The PDK used here is ASAP7 with modified .lib files: the timing, capacitance and power values were changed, while the .lef, .gds and wire RC files are unchanged. All results below are for the modified .lib, and differ from what the original PDK gives.

===== config.mk =====
export PLATFORM = asap7
export DESIGN_NAME = mac_seq_ctrl
export DESIGN_NICKNAME = d
export VERILOG_FILES = /design/src/rtl/mac_seq_ctrl.sv
export SDC_FILE = /design/constraint.sdc
export NUM_CORES = 1
export LEC_CHECK = 0
export ABC_AREA = 1
export BUFFER_PORTS_ARGS = -buffer_cell BUFx4_ASAP7_75t_R
export CAP_MARGIN = 30
export CORE_ASPECT_RATIO = 0.5
export CORE_MARGIN = 1
export CORE_UTILIZATION = 50
export CORNER = TC
export CTS_CLUSTER_SIZE = 14
export DETAILED_ROUTE_END_ITERATION = 12
export PLACE_DENSITY = 0.8
export SKIP_LAST_GASP = 1
export SYNTH_ARGS = -nofsm -noshare
export SYNTH_HDL_FRONTEND = slang
export SYNTH_SLANG_ARGS = --single-unit
export TC_NLDM_LIB_FILES = /design/modified/asap7sc7p5t_AO_RVT_TT_nldm_211120.lib /design/modified/asap7sc7p5t_INVBUF_RVT_TT_nldm_220122.lib /design/modified/asap7sc7p5t_OA_RVT_TT_nldm_211120.lib /design/modified/asap7sc7p5t_SIMPLE_RVT_TT_nldm_211120.lib /design/modified/asap7sc7p5t_SEQ_RVT_TT_nldm_220123.lib

===== constraint.sdc =====
# times in ps, capacitances in fF
create_clock -name clk -period 560 [get_ports clk]
set_input_delay 112 -clock clk [delete_from_list [all_inputs] [get_ports clk]]
set_output_delay 112 -clock clk [all_outputs]
set_load 3 [all_outputs]

===== src/rtl/mac_seq_ctrl.sv =====
// mac_seq_ctrl
// Sequencer for an external multiply-accumulate datapath. It accepts a job
// length, clears the MAC, streams operand pairs into it, spends one cycle
// draining the registered multiply stage and one cycle capturing the
// accumulator, then presents the dot product on a valid/ready handshake.
//
// Ports:
//   clk, rst_n             clock, asynchronous active-low reset
//   start, len             job request and number of operand pairs (IDLE only)
//   abort                  synchronous cancel of the current job
//   op_valid, op_ready     operand stream handshake
//   op_a, op_b             unsigned operand pair
//   mac_en, mac_clr        enable / clear to the MAC (clear has priority there)
//   mac_a, mac_b           operands to the MAC, forced to 0 when mac_en is low
//   mac_cout               accumulator value returned by the MAC
//   result_valid, result_ready, result   result handshake
//   busy                   high in every state except IDLE
//   done                   one-cycle pulse when the result is accepted

module mac_seq_ctrl #(
    parameter int DATA_WIDTH = 8,
    parameter int LEN_WIDTH  = 8
) (
    input  logic                    clk,
    input  logic                    rst_n,
    input  logic                    start,
    input  logic [LEN_WIDTH-1:0]    len,
    input  logic                    abort,
    input  logic                    op_valid,
    output logic                    op_ready,
    input  logic [DATA_WIDTH-1:0]   op_a,
    input  logic [DATA_WIDTH-1:0]   op_b,
    output logic                    mac_en,
    output logic                    mac_clr,
    output logic [DATA_WIDTH-1:0]   mac_a,
    output logic [DATA_WIDTH-1:0]   mac_b,
    input  logic [3*DATA_WIDTH-1:0] mac_cout,
    output logic                    result_valid,
    input  logic                    result_ready,
    output logic [3*DATA_WIDTH-1:0] result,
    output logic                    busy,
    output logic                    done
);

    localparam int ACC_WIDTH = 3 * DATA_WIDTH;

    typedef enum logic [2:0] {
        IDLE    = 3'd0,
        CLEAR   = 3'd1,
        STREAM  = 3'd2,
        FLUSH   = 3'd3,
        CAPTURE = 3'd4,
        OUT     = 3'd5
    } state_t;

    state_t                 state;
    state_t                 next_state;
    logic [LEN_WIDTH-1:0]   count;
    logic [ACC_WIDTH-1:0]   result_q;
    logic                   kill;
    logic                   handshake;

    // An abort only matters once a job is running; in IDLE it is ignored.
    assign kill      = abort && (state != IDLE);
    assign handshake = (state == STREAM) && op_valid && !abort;

    always_ff @(posedge clk or negedge rst_n) begin
        if (!rst_n) begin
            state <= IDLE;
        end else begin
            state <= next_state;
        end
    end

    always_comb begin
        next_state = state;
        unique case (state)
            IDLE: begin
                if (start) begin
                    next_state = CLEAR;
                end
            end
            CLEAR: begin
                next_state = (count == '0) ? OUT : STREAM;
            end
            STREAM: begin
                // The pair that empties the counter is the last one.
                if (handshake && (count == LEN_WIDTH'(1))) begin
                    next_state = FLUSH;
                end
            end
            FLUSH: begin
                next_state = CAPTURE;
            end
            CAPTURE: begin
                next_state = OUT;
            end
            OUT: begin
                if (result_ready) begin
                    next_state = IDLE;
                end
            end
            default: begin
                next_state = IDLE;
            end
        endcase
        if (kill) begin
            next_state = IDLE;
        end
    end

    // Remaining-pair counter and captured result.
    always_ff @(posedge clk or negedge rst_n) begin
        if (!rst_n) begin
            count    <= '0;
            result_q <= '0;
        end else if (kill) begin
            count <= '0;
        end else begin
            if ((state == IDLE) && start) begin
                count <= len;
            end else if (handshake) begin
                count <= count - LEN_WIDTH'(1);
            end

            // Zeroing in CLEAR gives an empty job its result of 0.
            if (state == CLEAR) begin
                result_q <= '0;
            end else if (state == CAPTURE) begin
                result_q <= mac_cout;
            end
        end
    end

    always_comb begin
        busy         = (state != IDLE);
        op_ready     = 1'b0;
        mac_en       = 1'b0;
        mac_clr      = 1'b0;
        mac_a        = '0;
        mac_b        = '0;
        result_valid = 1'b0;
        done         = 1'b0;
        unique case (state)
            CLEAR: begin
                mac_clr = 1'b1;
            end
            STREAM: begin
                op_ready = 1'b1;
                mac_en   = op_valid;
                if (op_valid) begin
                    mac_a = op_a;
                    mac_b = op_b;
                end
            end
            FLUSH: begin
                // Zero operands push the last registered product into the accumulator.
                mac_en = 1'b1;
            end
            OUT: begin
                result_valid = 1'b1;
                done         = result_ready;
            end
            default: begin
            end
        endcase
        // Abort clears the MAC and masks every other side effect this cycle.
        if (kill) begin
            op_ready     = 1'b0;
            mac_en       = 1'b0;
            mac_a        = '0;
            mac_b        = '0;
            mac_clr      = 1'b1;
            result_valid = 1'b0;
            done         = 1'b0;
        end
    end

    assign result = result_q;

endmodule


===== asap7_excerpts/config.mk =====
# Some lines of asap7/config.mk
# The design's config.mk overrides what is set with ?=.
export DONT_USE_CELLS          = *x1p*_ASAP7* *xp*_ASAP7*
export DONT_USE_CELLS          += SDF* ICG*
export IO_PLACER_H             ?= M4
export IO_PLACER_V             ?= M5
export MIN_ROUTING_LAYER       ?= M2
export MIN_CLK_ROUTING_LAYER   ?= M4
export MAX_ROUTING_LAYER       ?= M7

===== asap7_excerpts/tech.lef =====
# Some lines of asap7/lef/asap7_tech_1x_201209.lef
LAYER M1
  TYPE ROUTING ;
  DIRECTION VERTICAL ;
  PITCH 0.036 ;
  WIDTH 0.018 ;
END M1
LAYER M2
  TYPE ROUTING ;
  DIRECTION HORIZONTAL ;
  WIDTH 0.018 ;
  PITCH 0.045 0.036 ;
END M2
LAYER M3
  TYPE ROUTING ;
  DIRECTION VERTICAL ;
  PITCH 0.036 ;
  WIDTH 0.018 ;
END M3
LAYER M4
  TYPE ROUTING ;
  DIRECTION HORIZONTAL ;
  PITCH 0.048 ;
  WIDTH 0.024 ;
END M4
LAYER M5
  TYPE ROUTING ;
  DIRECTION VERTICAL ;
  PITCH 0.048 ;
  WIDTH 0.024 ;
END M5
LAYER M6
  TYPE ROUTING ;
  DIRECTION HORIZONTAL ;
  PITCH 0.064 ;
  WIDTH 0.032 ;
END M6
LAYER M7
  TYPE ROUTING ;
  DIRECTION VERTICAL ;
  PITCH 0.064 ;
  WIDTH 0.032 ;
  TYPE ROUTING ;
  DIRECTION VERTICAL ;
END M7
# Some lines of asap7/lef/asap7sc7p5t_28_R_1x_220121a.lef
SITE asap7sc7p5t
  CLASS CORE ;
  SIZE 0.054 BY 0.270 ;
END asap7sc7p5t

===== asap7_excerpts/setRC.tcl =====
# Some lines of asap7/setRC.tcl
# kohm/um and fF/um, for estimates until the routed wires are extracted.
set_layer_rc -layer M2 -resistance 4.62311E-02 -capacitance 1.84542E-01
set_layer_rc -layer M3 -resistance 3.63251E-02 -capacitance 1.53955E-01
set_layer_rc -layer M4 -resistance 2.03083E-02 -capacitance 1.89434E-01
set_layer_rc -layer M5 -resistance 1.93005E-02 -capacitance 1.71593E-01
set_layer_rc -layer M6 -resistance 1.18619E-02 -capacitance 1.76146E-01
set_layer_rc -layer M7 -resistance 1.25311E-02 -capacitance 1.47030E-01
set_wire_rc -signal -resistance 3.23151E-02 -capacitance 1.73323E-01
set_wire_rc -clock -resistance 5.13971E-02 -capacitance 1.44549E-01

===== asap7_excerpts/modified/cells.lib =====
/* modified .lib (not the original values) */
/* An excerpt, not the whole library; the values are the modified ones that the flow read. Cells:
   for some kinds of gate, the type with the most instances after synthesis (run 1). It also covers
   part of the worst setup path after synthesis (run 1). Some of that path's arcs have their delay
   table, with only the index points near the path's slews and loads. Further tables are examples,
   with their first few index points only. All files have the units and conditions of the first.
   Everything else is left out. */
/* /design/modified/asap7sc7p5t_AO_RVT_TT_nldm_211120.lib (modified) */
library (asap7sc7p5t_AO_RVT_TT_nldm_211120) {
  delay_model : table_lookup;
  capacitive_load_unit (1,ff);
  leakage_power_unit : "1pW";
  time_unit : "1ps";
  voltage_unit : "1V";
  nom_voltage : 0.7;
  lu_table_template (delay_template_7x7_x1) {
    variable_1 : input_net_transition;
    variable_2 : total_output_net_capacitance;
  }
  cell (AOI21x1_ASAP7_75t_R) {
    area : 0.11664;
    leakage_power () {
      value : 210.752;
    }
    pin (Y) {
      direction : output;
      function : "(!A1 * !B) + (!A2 * !B)";
      max_capacitance : 23.04;
      timing () {
        related_pin : "A1";
        timing_sense : negative_unate;
        timing_type : combinational;
        cell_rise (delay_template_7x7_x1) {
          index_1 ("5, 10, 20");
          index_2 ("0.36, 0.72");
          values ( \
            "9.78655, 11.6168", \
            "11.2804, 13.0932", \
            "13.5092, 15.6916" \
          );
        }
      }
    }
    pin (A1) {
      direction : input;
      capacitance : 0.923392;
    }
    pin (A2) {
      direction : input;
      capacitance : 0.79953;
    }
    pin (B) {
      direction : input;
      capacitance : 0.941527;
    }
  }
}
/* /design/modified/asap7sc7p5t_INVBUF_RVT_TT_nldm_220122.lib (modified) */
library (asap7sc7p5t_INVBUF_RVT_TT_nldm_211120) {
  lu_table_template (delay_template_7x7_x1) {
    variable_1 : input_net_transition;
    variable_2 : total_output_net_capacitance;
  }
  cell (BUFx4f_ASAP7_75t_R) {
    area : 0.11664;
    leakage_power () {
      value : 422.921;
    }
    pin (Y) {
      direction : output;
      function : "A";
      max_capacitance : 184.32;
      timing () {
        related_pin : "A";
        timing_sense : positive_unate;
        timing_type : combinational;
        cell_fall (delay_template_7x7_x1) {
          index_1 ("5, 10");
          index_2 ("2.88, 5.76, 11.52");
          values ( \
            "13.1687, 15.4406, 19.3395", \
            "14.5262, 16.7243, 20.6398" \
          );
        }
      }
    }
    pin (A) {
      direction : input;
      capacitance : 0.79331;
    }
  }
  cell (INVx1_ASAP7_75t_R) {
    area : 0.04374;
    leakage_power () {
      value : 82.8773;
    }
    pin (Y) {
      direction : output;
      function : "!A";
      max_capacitance : 46.08;
      timing () {
        related_pin : "A";
        timing_sense : negative_unate;
        timing_type : combinational;
        cell_rise (delay_template_7x7_x1) {
          index_1 ("10, 20");
          index_2 ("0.72, 1.44, 2.88");
          values ( \
            "11.2222, 14.9845, 22.3336", \
            "14.9552, 19.6965, 27.3023" \
          );
        }
      }
    }
    pin (A) {
      direction : input;
      capacitance : 0.681921;
    }
  }
}
/* /design/modified/asap7sc7p5t_OA_RVT_TT_nldm_211120.lib (modified) */
library (asap7sc7p5t_OA_RVT_TT_nldm_211120) {
  lu_table_template (delay_template_7x7_x1) {
    variable_1 : input_net_transition;
    variable_2 : total_output_net_capacitance;
  }
  power_lut_template (power_template_7x7_x1) {
    variable_1 : input_transition_time;
    variable_2 : total_output_net_capacitance;
  }
  cell (OAI21x1_ASAP7_75t_R) {
    area : 0.11664;
    leakage_power () {
      value : 168.102;
    }
    pin (Y) {
      direction : output;
      function : "(!A1 * !A2) + (!B)";
      max_capacitance : 46.08;
      timing () {
        related_pin : "A1";
        timing_sense : negative_unate;
        timing_type : combinational;
        cell_rise (delay_template_7x7_x1) {
          index_1 ("5, 10, 20");
          index_2 ("0.72, 1.44, 2.88");
          values ( \
            "7.64538, 9.75424, 13.9395", \
            "8.76796, 10.898, 15.1097", \
            "11.0964, 13.337, 17.5634" \
          );
        }
      }
      internal_power () {
        related_pin : "B";
        when : "(!A1 * A2)";
        rise_power (power_template_7x7_x1) {
          index_1 ("5, 10, 20");
          index_2 ("0.72, 1.44");
          values ( \
            "0.499824, 0.505192", \
            "0.485265, 0.494987", \
            "0.478938, 0.481779" \
          );
        }
      }
    }
    pin (A1) {
      direction : input;
      capacitance : 1.19027;
    }
    pin (A2) {
      direction : input;
      capacitance : 1.01917;
    }
    pin (B) {
      direction : input;
      capacitance : 1.33824;
    }
  }
}
/* /design/modified/asap7sc7p5t_SIMPLE_RVT_TT_nldm_211120.lib (modified) */
library (asap7sc7p5t_SIMPLE_RVT_TT_nldm_211120) {
  lu_table_template (delay_template_7x7_x1) {
    variable_1 : input_net_transition;
    variable_2 : total_output_net_capacitance;
  }
  power_lut_template (power_template_7x7_x1) {
    variable_1 : input_transition_time;
    variable_2 : total_output_net_capacitance;
  }
  cell (AND2x2_ASAP7_75t_R) {
    area : 0.08748;
    pin (Y) {
      direction : output;
      function : "(A * B)";
      max_capacitance : 92.16;
      timing () {
        related_pin : "B";
        timing_sense : positive_unate;
        timing_type : combinational;
        cell_rise (delay_template_7x7_x1) {
          index_1 ("10, 20, 40");
          index_2 ("1.44, 2.88, 5.76");
          values ( \
            "29.6692, 34.7528, 43.5942", \
            "33.967, 39.0131, 47.8808", \
            "41.1517, 46.3212, 55.2909" \
          );
        }
      }
    }
    pin (A) {
      direction : input;
      capacitance : 0.507492;
    }
    pin (B) {
      direction : input;
      capacitance : 0.552638;
    }
  }
  cell (AND3x1_ASAP7_75t_R) {
    area : 0.08748;
    leakage_power () {
      value : 204.543;
    }
    pin (Y) {
      direction : output;
      function : "(A * B * C)";
      max_capacitance : 46.08;
    }
    pin (A) {
      direction : input;
      capacitance : 0.619243;
    }
    pin (B) {
      direction : input;
      capacitance : 0.580666;
    }
    pin (C) {
      direction : input;
      capacitance : 0.579904;
    }
  }
  cell (NAND2x1_ASAP7_75t_R) {
    area : 0.08748;
    leakage_power () {
      value : 112.22;
    }
    pin (Y) {
      direction : output;
      function : "(!A) + (!B)";
      max_capacitance : 46.08;
      timing () {
        related_pin : "B";
        timing_sense : negative_unate;
        timing_type : combinational;
        cell_fall (delay_template_7x7_x1) {
          index_1 ("20, 40");
          index_2 ("1.44, 2.88");
          values ( \
            "10.6181, 14.374", \
            "13.6884, 18.7654" \
          );
        }
      }
      internal_power () {
        related_pin : "B";
        rise_power (power_template_7x7_x1) {
          index_1 ("5, 10");
          index_2 ("0.72, 1.44, 2.88");
          values ( \
            "0.222979, 0.231849, 0.239033", \
            "0.214207, 0.221157, 0.229195" \
          );
        }
      }
    }
    pin (A) {
      direction : input;
      capacitance : 0.81195;
    }
    pin (B) {
      direction : input;
      capacitance : 0.812071;
    }
  }
  cell (NOR2x1_ASAP7_75t_R) {
    area : 0.08748;
    leakage_power () {
      value : 177.256;
    }
    pin (Y) {
      direction : output;
      function : "(!A * !B)";
      max_capacitance : 46.08;
      timing () {
        related_pin : "B";
        timing_sense : negative_unate;
        timing_type : combinational;
        cell_rise (delay_template_7x7_x1) {
          index_1 ("5, 10, 20");
          index_2 ("2.88, 5.76, 11.52");
          values ( \
            "13.3255, 22.1557, 39.8678", \
            "14.5142, 23.3902, 41.1233", \
            "17.0822, 25.9884, 43.6631" \
          );
        }
      }
    }
    pin (A) {
      direction : input;
      capacitance : 1.11151;
    }
    pin (B) {
      direction : input;
      capacitance : 1.12907;
    }
  }
  cell (OR3x1_ASAP7_75t_R) {
    area : 0.08748;
    leakage_power () {
      value : 221.282;
    }
    pin (Y) {
      direction : output;
      function : "(A) + (B) + (C)";
      max_capacitance : 46.08;
      timing () {
        related_pin : "A";
        timing_sense : positive_unate;
        timing_type : combinational;
        cell_rise (delay_template_7x7_x1) {
          index_1 ("5, 10");
          index_2 ("0.72, 1.44");
          values ( \
            "11.5751, 14.2375", \
            "13.0329, 15.6904" \
          );
        }
      }
    }
    pin (A) {
      direction : input;
      capacitance : 0.561934;
    }
    pin (B) {
      direction : input;
      capacitance : 0.525409;
    }
    pin (C) {
      direction : input;
      capacitance : 0.525681;
    }
  }
  cell (TIEHIx1_ASAP7_75t_R) {
    area : 0.04374;
    leakage_power () {
      value : 1.28018;
    }
    pin (H) {
      direction : output;
      function : "1";
    }
  }
  cell (XNOR2x2_ASAP7_75t_R) {
    area : 0.16038;
    leakage_power () {
      value : 316.96;
    }
    pin (Y) {
      direction : output;
      function : "(A * B) + (!A * !B)";
      max_capacitance : 92.16;
      timing () {
        related_pin : "A";
        timing_sense : positive_unate;
        timing_type : combinational;
        when : "B";
        cell_rise (delay_template_7x7_x1) {
          index_1 ("5, 10, 20");
          index_2 ("1.44, 2.88, 5.76");
          values ( \
            "23.2379, 27.1596, 33.8944", \
            "24.4631, 28.3843, 35.1205", \
            "26.8487, 30.757, 37.4681" \
          );
        }
      }
    }
    pin (A) {
      direction : input;
      capacitance : 1.03101;
    }
    pin (B) {
      direction : input;
      capacitance : 0.996769;
    }
  }
}
/* /design/modified/asap7sc7p5t_SEQ_RVT_TT_nldm_220123.lib (modified) */
library (asap7sc7p5t_SEQ_RVT_TT_nldm_220123) {
  lu_table_template (delay_template_7x7) {
    variable_1 : input_net_transition;
    variable_2 : total_output_net_capacitance;
  }
  power_lut_template (passive_power_template_7x1) {
    variable_1 : input_transition_time;
  }
  cell (DFFASRHQNx1_ASAP7_75t_R) {
    area : 0.37908;
    leakage_power () {
      value : 409.748;
    }
    pin (QN) {
      direction : output;
      function : "IQN";
      max_capacitance : 46.08;
      timing () {
        related_pin : "CLK";
        timing_sense : non_unate;
        timing_type : rising_edge;
        cell_rise (delay_template_7x7) {
          index_1 ("5, 10, 20");
          index_2 ("0.72, 1.44");
          values ( \
            "42.0545, 46.3075", \
            "43.4688, 47.7204", \
            "46.2202, 50.486" \
          );
        }
      }
    }
    pin (CLK) {
      direction : input;
      capacitance : 0.398093;
      internal_power () {
        when : "(!D * !RESETN * !SETN * !QN)";
        rise_power (passive_power_template_7x1) {
          index_1 ("5, 10");
          values ( \
            "0.477955, 0.472753" \
          );
        }
      }
    }
    pin (D) {
      direction : input;
      capacitance : 0.483044;
    }
    pin (RESETN) {
      direction : input;
      capacitance : 0.636219;
    }
    pin (SETN) {
      direction : input;
      capacitance : 0.928327;
    }
    ff (IQN,IQNN) {
      clear : "!SETN";
      clocked_on : "CLK";
      next_state : "!D";
      preset : "!RESETN";
    }
  }
}

Results with the modified .lib:
# Yosys cells after proc, flatten, opt, wreduce, memory -nomap -nowiden
# Index checks and enable logic that the tools add are counted.
op_classes:
  addsub: 1
  eq_ne: 9
  muxes: 27
  bitwise: 1
  n_reduce_logical: 13
ops:
  columns: ["cell", "count"]
  rows:
  - ["$mux 8", 9]
  - ["$mux 24", 2]
  - ["$pmux 3 s6", 1]
  - ["$mux 3", 5]
  - ["$mux 1", 9]
  - ["$eq 8x1->1 const B", 1]
  - ["$logic_not 8->1", 1]
  - ["$sub 8x1->8 const B", 1]
  - ["$eq 3x2->1 const B", 2]
  - ["$eq 3x3->1 const B", 2]
  - ["$ne 3x3->1 const B", 2]
  - ["$reduce_bool 3->1", 2]
  - ["$logic_and 1x1->1", 5]
  - ["$eq 3x1->1 const B", 1]
  - ["$logic_not 3->1", 1]
  - ["$ne 3x2->1 const B", 1]
  - ["$reduce_and 3->1", 1]
  - ["$pmux 1 s2", 1]
  - ["$reduce_and 2->1", 1]
  - ["$reduce_bool 2->1", 1]
  - ["$logic_not 1->1", 1]
  - ["$not 1->1", 1]
totals:
  regBits: 35
  input_bits: 54
  output_inout_bits: 46
  word_cells: 54

# Depth between registers and ports, before layout
# Gate-level depths: netlist (run 1).
depth:
  ltp_word: 7
  mapped_depth: 8

# Worst setup path after synthesis (run 1)
# OpenSTA, ideal clock, no wires.
synth_path:
  path_type: "input -> output"
  from: "input abort"
  to: "output done"
  arrival_ps: 222.8
  t_required_ps: 448.0
  setup_slack_ps: 225.2
  cell_stages: 5
  n_path_buf: 1
  cell_sequence: "BUFx4f > INVx1 > NAND2x1 > NOR2x1 > AND2x2"
synth_between:
  elab_chain_len: 2
synth_lines:
  columns: ["item", "line_no", "source"]
  rows:
  - ["from (decl)", "28", "input logic abort,"]
  - ["$logic_and 1x1->1", "64", "assign kill = abort && (state != IDLE);"]
  - ["$mux 1", "168", "if (kill) begin"]
  - ["to (decl)", "42", "output logic done"]
# No other way between the ends.

# Worst setup path in the final report (run 1)
layout_path:
  from: "register state[1]"
  to: "output mac_a[6]"
layout_between:
  elab_chain_len: 3
  word_cells_on_any_way: 5
  classes_between: "1 x eq/ne; 2 x mux; 2 x reduce/logical"
layout_lines:
  columns: ["item", "line_no", "source"]
  rows:
  - ["from (decl)", "56", "state_t state;"]
  - ["from (signal assigned)", "71", "state <= next_state;"]
  - ["$eq 3x2->1 or $reduce_bool 3->1 (tied branches)", "144, 64", null]
  - ["$mux 8 or $logic_and 1x1->1 (tied branches)", "144, 64", null]
  - ["$mux 8 *", "168", null]
  - ["to (decl)", "35", "output logic [DATA_WIDTH-1:0] mac_a,"]
# Every way passes the cells marked *; elsewhere a longest branch is shown, timed or not.

# The excerpt's cells in the synthesized netlist (run 1)
synth_cells_by_type:
  columns: ["lib_cell", "count", "total_area_um2"]
  rows:
  - ["NAND2x1", 75, 6.561]
  - ["INVx1", 42, 1.837]
  - ["OAI21x1", 37, 4.316]
  - ["DFFASRHQNx1", 35, 13.268]
  - ["NOR2x1", 14, 1.225]
  - ["AND3x1", 6, 0.525]
  - ["AOI21x1", 5, 0.583]
  - ["BUFx4f", 5, 0.583]
  - ["AND2x2", 2, 0.175]
  - ["OR3x1", 2, 0.175]
  - ["XNOR2x2", 1, 0.160]
  - ["TIEHIx1", 1, 0.044]
  - ["other types (17)", 55, 8.048]
  - ["total", 280, 37.500]

# Cell delays on the worst setup path before layout (run 1)
# OpenSTA, ideal clock, no wires.
synth_launch:
  path_type: "input -> output"
  port_arrival_ps: 112.0
synth_arcs:
  columns: ["lib_cell", "arc", "edge_in_out", "input_transition_ps", "load_fF", "arc_delay_ps"]
  rows:
  - ["BUFx4f", "A->Y", "fall->fall", 0.0, 5.28, 13.8]
  - ["INVx1", "A->Y", "fall->rise", 10.1, 2.39, 19.9]
  - ["NAND2x1", "B->Y", "rise->fall", 30.3, 2.58, 15.7]
  - ["NOR2x1", "B->Y", "fall->rise", 19.3, 3.55, 19.0]
  - ["AND2x2", "B->Y", "rise->rise", 28.4, 3.00, 42.4]
synth_path_end:
  arrival_ps: 222.8
  t_required_ps: 448.0
  setup_slack_ps: 225.2

Results with the modified .lib:
==> results.txt, run 1 <==
- Count of warnings emitted by yosys: 1
* Worst-Skew Late Latency: 40 ps
* Die outline height: 8.12 microns
- Summing every instance area after synthesis gives 37.5 sq um.
- M4 track demand over resource: 0.0298
- The core region is 72.5 sq um.
- Excluding fillers, the count of instances in the completed layout stands at 452.
- The final layout contains 461 nets.
- The critical path is of the flop to output pin type.
- Setup slack on the worst reg-to-reg path comes out at 299 ps.
- Unrepaired setup endpoints after global routing: false
- Dividing the synthesized area by the synthesized cell count gives 0.134 sq um.
- After clock tree synthesis, the clock-pin slew on the worst setup and hold paths is 17 ps.
- Summing all multi-input logic gate instances after layout gives 20.1 sq um.
* Required time at the endpoint of the critical path: 448 ps
* Final hold violations: 0
* Count of state elements after synthesis: 35
- Via count normalized by instance count: 6.01
- The number of gates resized after CTS was 0.
- The final route contains 2717 vias.
- Clk buf depth: 2
- Number of buffer cells added on primary ports: 99
- For this design the static power due to leakage is 58.1 nW.
- Startpoint type of the worst setup path: flop
- I/O pin count: 100
- For this run, the register share of the synthesized area comes to 0.354.
- Area enclosed by the die boundary: 116 sq um
* Crit path max fanout: 21
- WL final: 732 microns
- Placed wire-length estimate after detailed placement: 580 microns
- The netlist uses 29 different library cells.
- Number of standard cells after synthesis: 280
* CTS tree: done
- The floorplan has 22 rows.
- Global-route track usage on M3: 0.159
- Data arrives at the worst endpoint at 284 ps.
- Clock skew on the completed layout was measured at 2.25 ps.
* Total congestion overflow after global routing: 0
* Level count of the clock H-tree: 2
- In the synthesized netlist the dominant register cell turns out to be DFFASRHQNx1.
- Total power after layout: 0.690 mW
- Post-route minimum period: 396 ps
- Worst voltage drop across the vdd grid: 5.04 mV
* Initial core utilization: 0.517
- Power density normalized to cell area: 13900 nW/um^2
* Placed cells: 444
- Routed len/inst: 1.62 microns
* Run status: finished, final reports clean
- Layer with the highest usage: M3
- Static timing analysis puts the maximum clock frequency at 2.52 GHz.
* Die X: 14.2 microns
- For this run, global-route usage on M2 was measured as 0.157.
- At the pin with the least slew margin, the transition time is 92.1 ps.
- After clock tree synthesis, the setup repair step added 0 buffers.
- Entering global routing, the biggest net connects 49 pins.
* Worst slew slack as a fraction of its limit: 0.712
- Buffers inserted to repair hold after CTS numbered 0.
- Setup TNS: 0 ps
* CP endpoint kind: output pin
* Number of max-slew violations in the final report: 0
- Count of unresolved DRC violations after routing: 0
* Final cycle utilization of the critical path: 0.707
- Via count of the first global-routing pass: 2779
* Share of cells above drive strength 1: 0.346
- Overall Global Routing Usage: 0.0803
- The path class of the tightest hold or removal check is flop to flop.
- Number of violations of the max-capacitance limit: 0
* Drt first pass iters: 4
- Final weighted congestion of routability-driven global placement: 0.551
- Share of flip-flops with an asynchronous set or reset after synthesis: 1.00
* Placed cell areas: 48.6 sq um
- Counting the fill cells in the layout gives 423.
- Summing all non-filler instances in the final layout gives an area of 49.6 sq um.
* Number of clock buffers inserted by TritonCTS: 5
* ANT nets after route: 0
* Antenna Diode Count: 0
* Iteration-0 DRC count of the detailed router: 57
- Setup violations remaining at the end of the flow were counted as 0.
- The root buffer cell chosen for the clock tree is BUFx4.
- Compared with the post-synthesis result, the final layout area differs by 32.2%.
- Counting every sink on the clock net gives 35.
- First-pass GRT wire length: 1190 microns
* Area of all sequential standard cells: 13.3 sq um
==> layer usage <==
layer,share of wire,wire length (microns),up-vias
M1,-,-,1077
M2,0.34,246,1394
M3,0.48,349,156
M4,0.089,65,88
M5,0.097,71,2
M6,0,0,0
M7,0,0,-
==> path summary, 6_finish.rpt <==
check | to | start | cells past startpoint
setup / recovery | mac_a[6] | state[1]$_DFFE_PN0P_ | 4
hold / removal | result[4]$_DFFE_PN0P_ | result[4]$_DFFE_PN0P_ | 3
setup reg to reg | result[19]$_DFFE_PN0P_ | state[1]$_DFFE_PN0P_ | 6
hold reg to reg | result[4]$_DFFE_PN0P_ | result[4]$_DFFE_PN0P_ | 3
max in group asynchronous | count[7]$_DFFE_PN0P_ | rst_n | 1
min in group asynchronous | result[4]$_DFFE_PN0P_ | rst_n | 1
==> state kept, by name (all words and copies together), names as in the netlist <==
register / count
count: 8
result: 24
state: 3
==> cells in the final DEF, fill, tap and decap left out, drive strengths merged <==
| cell type | count |
|---|---|
| AND2 | 2 |
| AND3 | 16 |
| AO21 | 1 |
| AOI21 | 5 |
| BUF | 106 |
| DFFASRHQN | 35 |
| INV | 49 |
| NAND2 | 80 |
| NAND3 | 15 |
| NOR2 | 18 |
| NOR3 | 2 |
| OA21 | 3 |
| OA211 | 1 |
| OAI21 | 37 |
| OR3 | 2 |
| TIEHI | 35 |
| XNOR2 | 1 |
==> stage by stage <==
stage,setup WS (ps),hold slack [ps],util
after floorplan,225,66.2,-
after global placement,181,60.6,0.670
after detailed placement,175,61.3,0.670
after CTS,167,61.1,0.684
after global routing,155,63.1,0.684
final,164,61.3,0.684
==> worst max-delay path: stages, from the launching register on <==
cell	delay [ps]
DFFASRHQNx1	80
NAND3x2	39
NAND2x2	35
AND3x4	61
BUFx4	22
==> logic make-up after synthesis <==
| kind of cell | share of synthesized area |
|---|---|
| xor+xnor | 0.00428 |
| compound gates | 0.144 |
| simple gates | 0.386 |
| buf+inv | 0.110 |
| other cells | 0.00117 |
| flops | 0.354 |
==> cells in the mapped netlist (5+ instances only) <==
library cell  number  share of area
NAND2x1           75           0.17
INVx1             42          0.049
OAI21x1           37           0.12
DFFASRHQNx1       35           0.35
NOR2x1            14          0.033
NAND3x1           13          0.056
AND3x1             6          0.014
AND3x2             5          0.014
AND3x4             5          0.027
AOI21x1            5          0.016
BUFx4f             5          0.016
NAND2x2            5          0.019
==> cell type report <==
type,instances,share of cell area
well taps,44,0.0259
repair buffers,100,0.207
clock inverters,2,0.00294
inverters,47,0.0444
tie cells,35,0.0309
multi-input cells,183,0.405
flip-flops and latches,35,0.268
clock buffers,6,0.0168
==> report_power, final <==
part,total (mW),switching (mW),internal [mW],leakage (nW)
Clock,0.0624,0.0251,0.0373,1.97
Sequential,0.233,0.0249,0.208,8.10
Combinational,0.395,0.220,0.175,48.0
Total,0.690,0.270,0.420,58.1
No activity file was read; power rests on OpenSTA's default activity.
==> run 2: changes to the inputs <==
==> constraint.sdc (replaced) <==
# times in ps, capacitances in fF
create_clock -name clk -period 380 [get_ports clk]
set_input_delay 76 -clock clk [delete_from_list [all_inputs] [get_ports clk]]
set_output_delay 76 -clock clk [all_outputs]
set_load 3 [all_outputs]
Results with the modified .lib:
==> run 2 against run 1 <==
Power rose by 51%. Flip-flop and latch count did not move. Largest power group unchanged. Global-route usage rose by 0.089 points. Non-clock buffer count rose by 1. Sequential power rose by 47%. Count of clock-buffer cells in the layout rose by 2.
==> results.txt, run 2 (synthesis results as in run 1) <==
* M4 wire length: 61 microns
- On the worst path, the slowest cell contributes a delay of 78 ps.
- Routed len/inst: 1.62 microns
* Timing-limited maximum frequency: 2.83 GHz
* Sum of M3 wire segment lengths after detailed routing: 354 microns
* Number of standard cells in the final layout excluding fillers: 453
* Initial core utilization: 0.517
- Setup violations remaining at the end of the flow were counted as 0.
- The tree built by TritonCTS fans out to 35 sinks.
- Core box area: 72.5 sq um
- Clock Power Share: 0.108
- Via count of the first global-routing pass: 2773
* Static leakage: 58.9 nW
- Setup repair after global routing left no endpoint under its margin.
* Total congestion overflow after global routing: 0
- Leaving out fill and tap cells, the most frequent cell in the layout is BUFx4.
* Area enclosed by the die boundary: 116 sq um
* Critical path class: flop to output pin
- Die X: 14.2 microns
* Wl on M2: 248 microns
* Worst voltage drop across the vdd grid: 7.70 mV
* WL final: 734 microns
* CTS tree: done
- In this run the core area contains 22 standard-cell rows.
* Required time at the endpoint of the critical path: 304 ps
- For this block, the initial DRC count from the detailed router was 56.
- The routed layout has 2755 vias.
- Clk buf depth: 2
- Slowest cell on the critical path: DFFASRHQNx1
- Number of buffers added for setup after CTS: 0
- Number of clock buffers inserted by TritonCTS: 5
- Final weighted congestion of routability-driven global placement: 0.550
* Worst slew slack as a fraction of its limit: 0.634
* Topmost layer with routed signal wires: M5
- The clock period could shrink to 353 ps.
- In the global route stage, overall resource usage came out at 0.0812.
- The H-tree was split into 2 levels.
- Clock slew seen by the registers of the worst setup and hold paths: 16 ps
- The number of pins with negative max-slew slack in the final report is 0.
* Switching pwr: 0.395 mW
* Count of buffer and inverter cells on the critical path: 1
- Run status: finished, final reports clean
- Worst-Skew Late Latency: 40 ps
- The detail route stage leaves a number of antenna-violating nets equal to 0.
- Detailed placement finished with a half-perimeter wire length of 584 microns.
- I/O pin count: 100
- Cell internal power was estimated by the tool at 0.644 mW.
* Antenna Diode Count: 0
- Of the total power, the share spent switching nets is 0.380.
* Placed cells: 445
- Before antenna repair, the detailed router went through 3 iterations.
- Share of cells above drive strength 1: 0.347
* Max Clock Skew: 2.34 ps
* Largest net degree at the start of global routing: 49
- CTS Root Cell: BUFx4
- The worst setup path is captured at an output pin.
- Power density normalized to cell area: 20800 nW/um^2
- Setup TNS: 0 ps
- Class of the tightest hold or removal check: input pin to asynchronous set/reset pin
- Via count normalized by instance count: 6.08
* Seq pwr share: 0.329
- STA classifies the critical path startpoint as a flop.
- Cells along the critical path: NAND3x2 -> NAND2x2 -> AND3x4 -> BUFx4
* Crit path max fanout: 21
- In this run the tool buffered the top-level ports with 99 buffer cells.
- Final cycle utilization of the critical path: 0.930
- Slew at the pin closest to its max-slew limit: 117 ps
- In the routed design, unresolved DRC markers number 0.
- The register with the most flip-flops in the layout has 24 of them.
* Critical path arrival: 277 ps
- Area delta synth->final: 33.1%
- On the critical path the largest part of the delay comes from simple AND/OR/NAND/NOR gates.
- The tool flagged a number of max-cap violations equal to 0.
* First-pass GRT wire length: 1210 microns
- After the last flow step, the layout net total stands at 462.
* Die outline height: 8.12 microns
- Total of cells resized after clock tree synthesis: 0
- Of the total power, combinational logic draws 0.563.
* Final hold violations: 0
* Top library cells by usage in the layout, fill and taps aside: BUFx4, NAND2x1, INVx1
- Buffers inserted to repair hold after CTS numbered 0.
==> run 2: worst register-to-register path, stage delays in order, from the launching register on <==
cell and delay (ps):
DFFASRHQNx1 78, NAND3x2 38, NAND2x2 35, OAI21x1 14, BUFx6f 26, NAND2x1 52, OAI21x1 8
==> run 2: power groups by stage <==
stage | Clock [mW] | Sequential [mW] | Combinational (mW)
2_1_floorplan | 0 | 0.333 | 0.504
3_3_place_gp | 0 | 0.346 | 0.579
3_5_place_dp | 0 | 0.347 | 0.587
4_1_cts | 0.114 | 0.342 | 0.589
5_1_grt | 0.118 | 0.345 | 0.612
6_report | 0.113 | 0.342 | 0.585
==> run 2: layout make-up <==
type / count / area [sq um]
fill: 397 / 22.6
multi-input combinational: 183 / 20.1
sequential: 35 / 13.3
timing repair buffer: 101 / 10.3
inverter: 47 / 2.20
tie: 35 / 1.53
tap: 44 / 1.28
clock buffer: 8 / 1.22
==> run 2: path summary, 6_finish.rpt <==
check | depth (start not counted) | slack, ps | startpoint | to
worst max-delay path | 4 | 27 | state[1]$_DFFE_PN0P_ | mac_b[4]
worst min-delay path | 1 | 45 | rst_n | result[4]$_DFFE_PN0P_
worst max register to register | 6 | 112 | state[1]$_DFFE_PN0P_ | result[10]$_DFFE_PN0P_
worst min register to register | 3 | 61 | result[0]$_DFFE_PN0P_ | result[0]$_DFFE_PN0P_
max in group asynchronous | 1 | 320 | rst_n | count[1]$_DFFE_PN0P_
min in group clk | 3 | 57 | mac_cout[15] | result[15]$_DFFE_PN0P_
==> run 2: stage by stage <==
stage | hold slack (ps) | setup slack, ps | area (sq um) | power [mW] | util
floorplan | 58.6 | 117 | 39.0 | 0.837 | -
global placement | 60.7 | 72.2 | 48.7 | 0.926 | 0.672
detailed placement | 61.2 | 65.2 | 48.7 | 0.934 | 0.672
CTS | 44.4 | 27.8 | 49.9 | 1.05 | 0.688
global route | 44.1 | 19.4 | 49.9 | 1.07 | 0.688
finish | 44.8 | 26.7 | 49.9 | 1.04 | 0.688
==> run 2: per-layer routing <==
layer | global-route usage | vias up
M5 | 0.0495 | 0
M1 | - | 1079
M7 | 0 | -
M2 | 0.165 | 1439
M6 | 0 | 0
M4 | 0.0295 | 87
M3 | 0.157 | 150
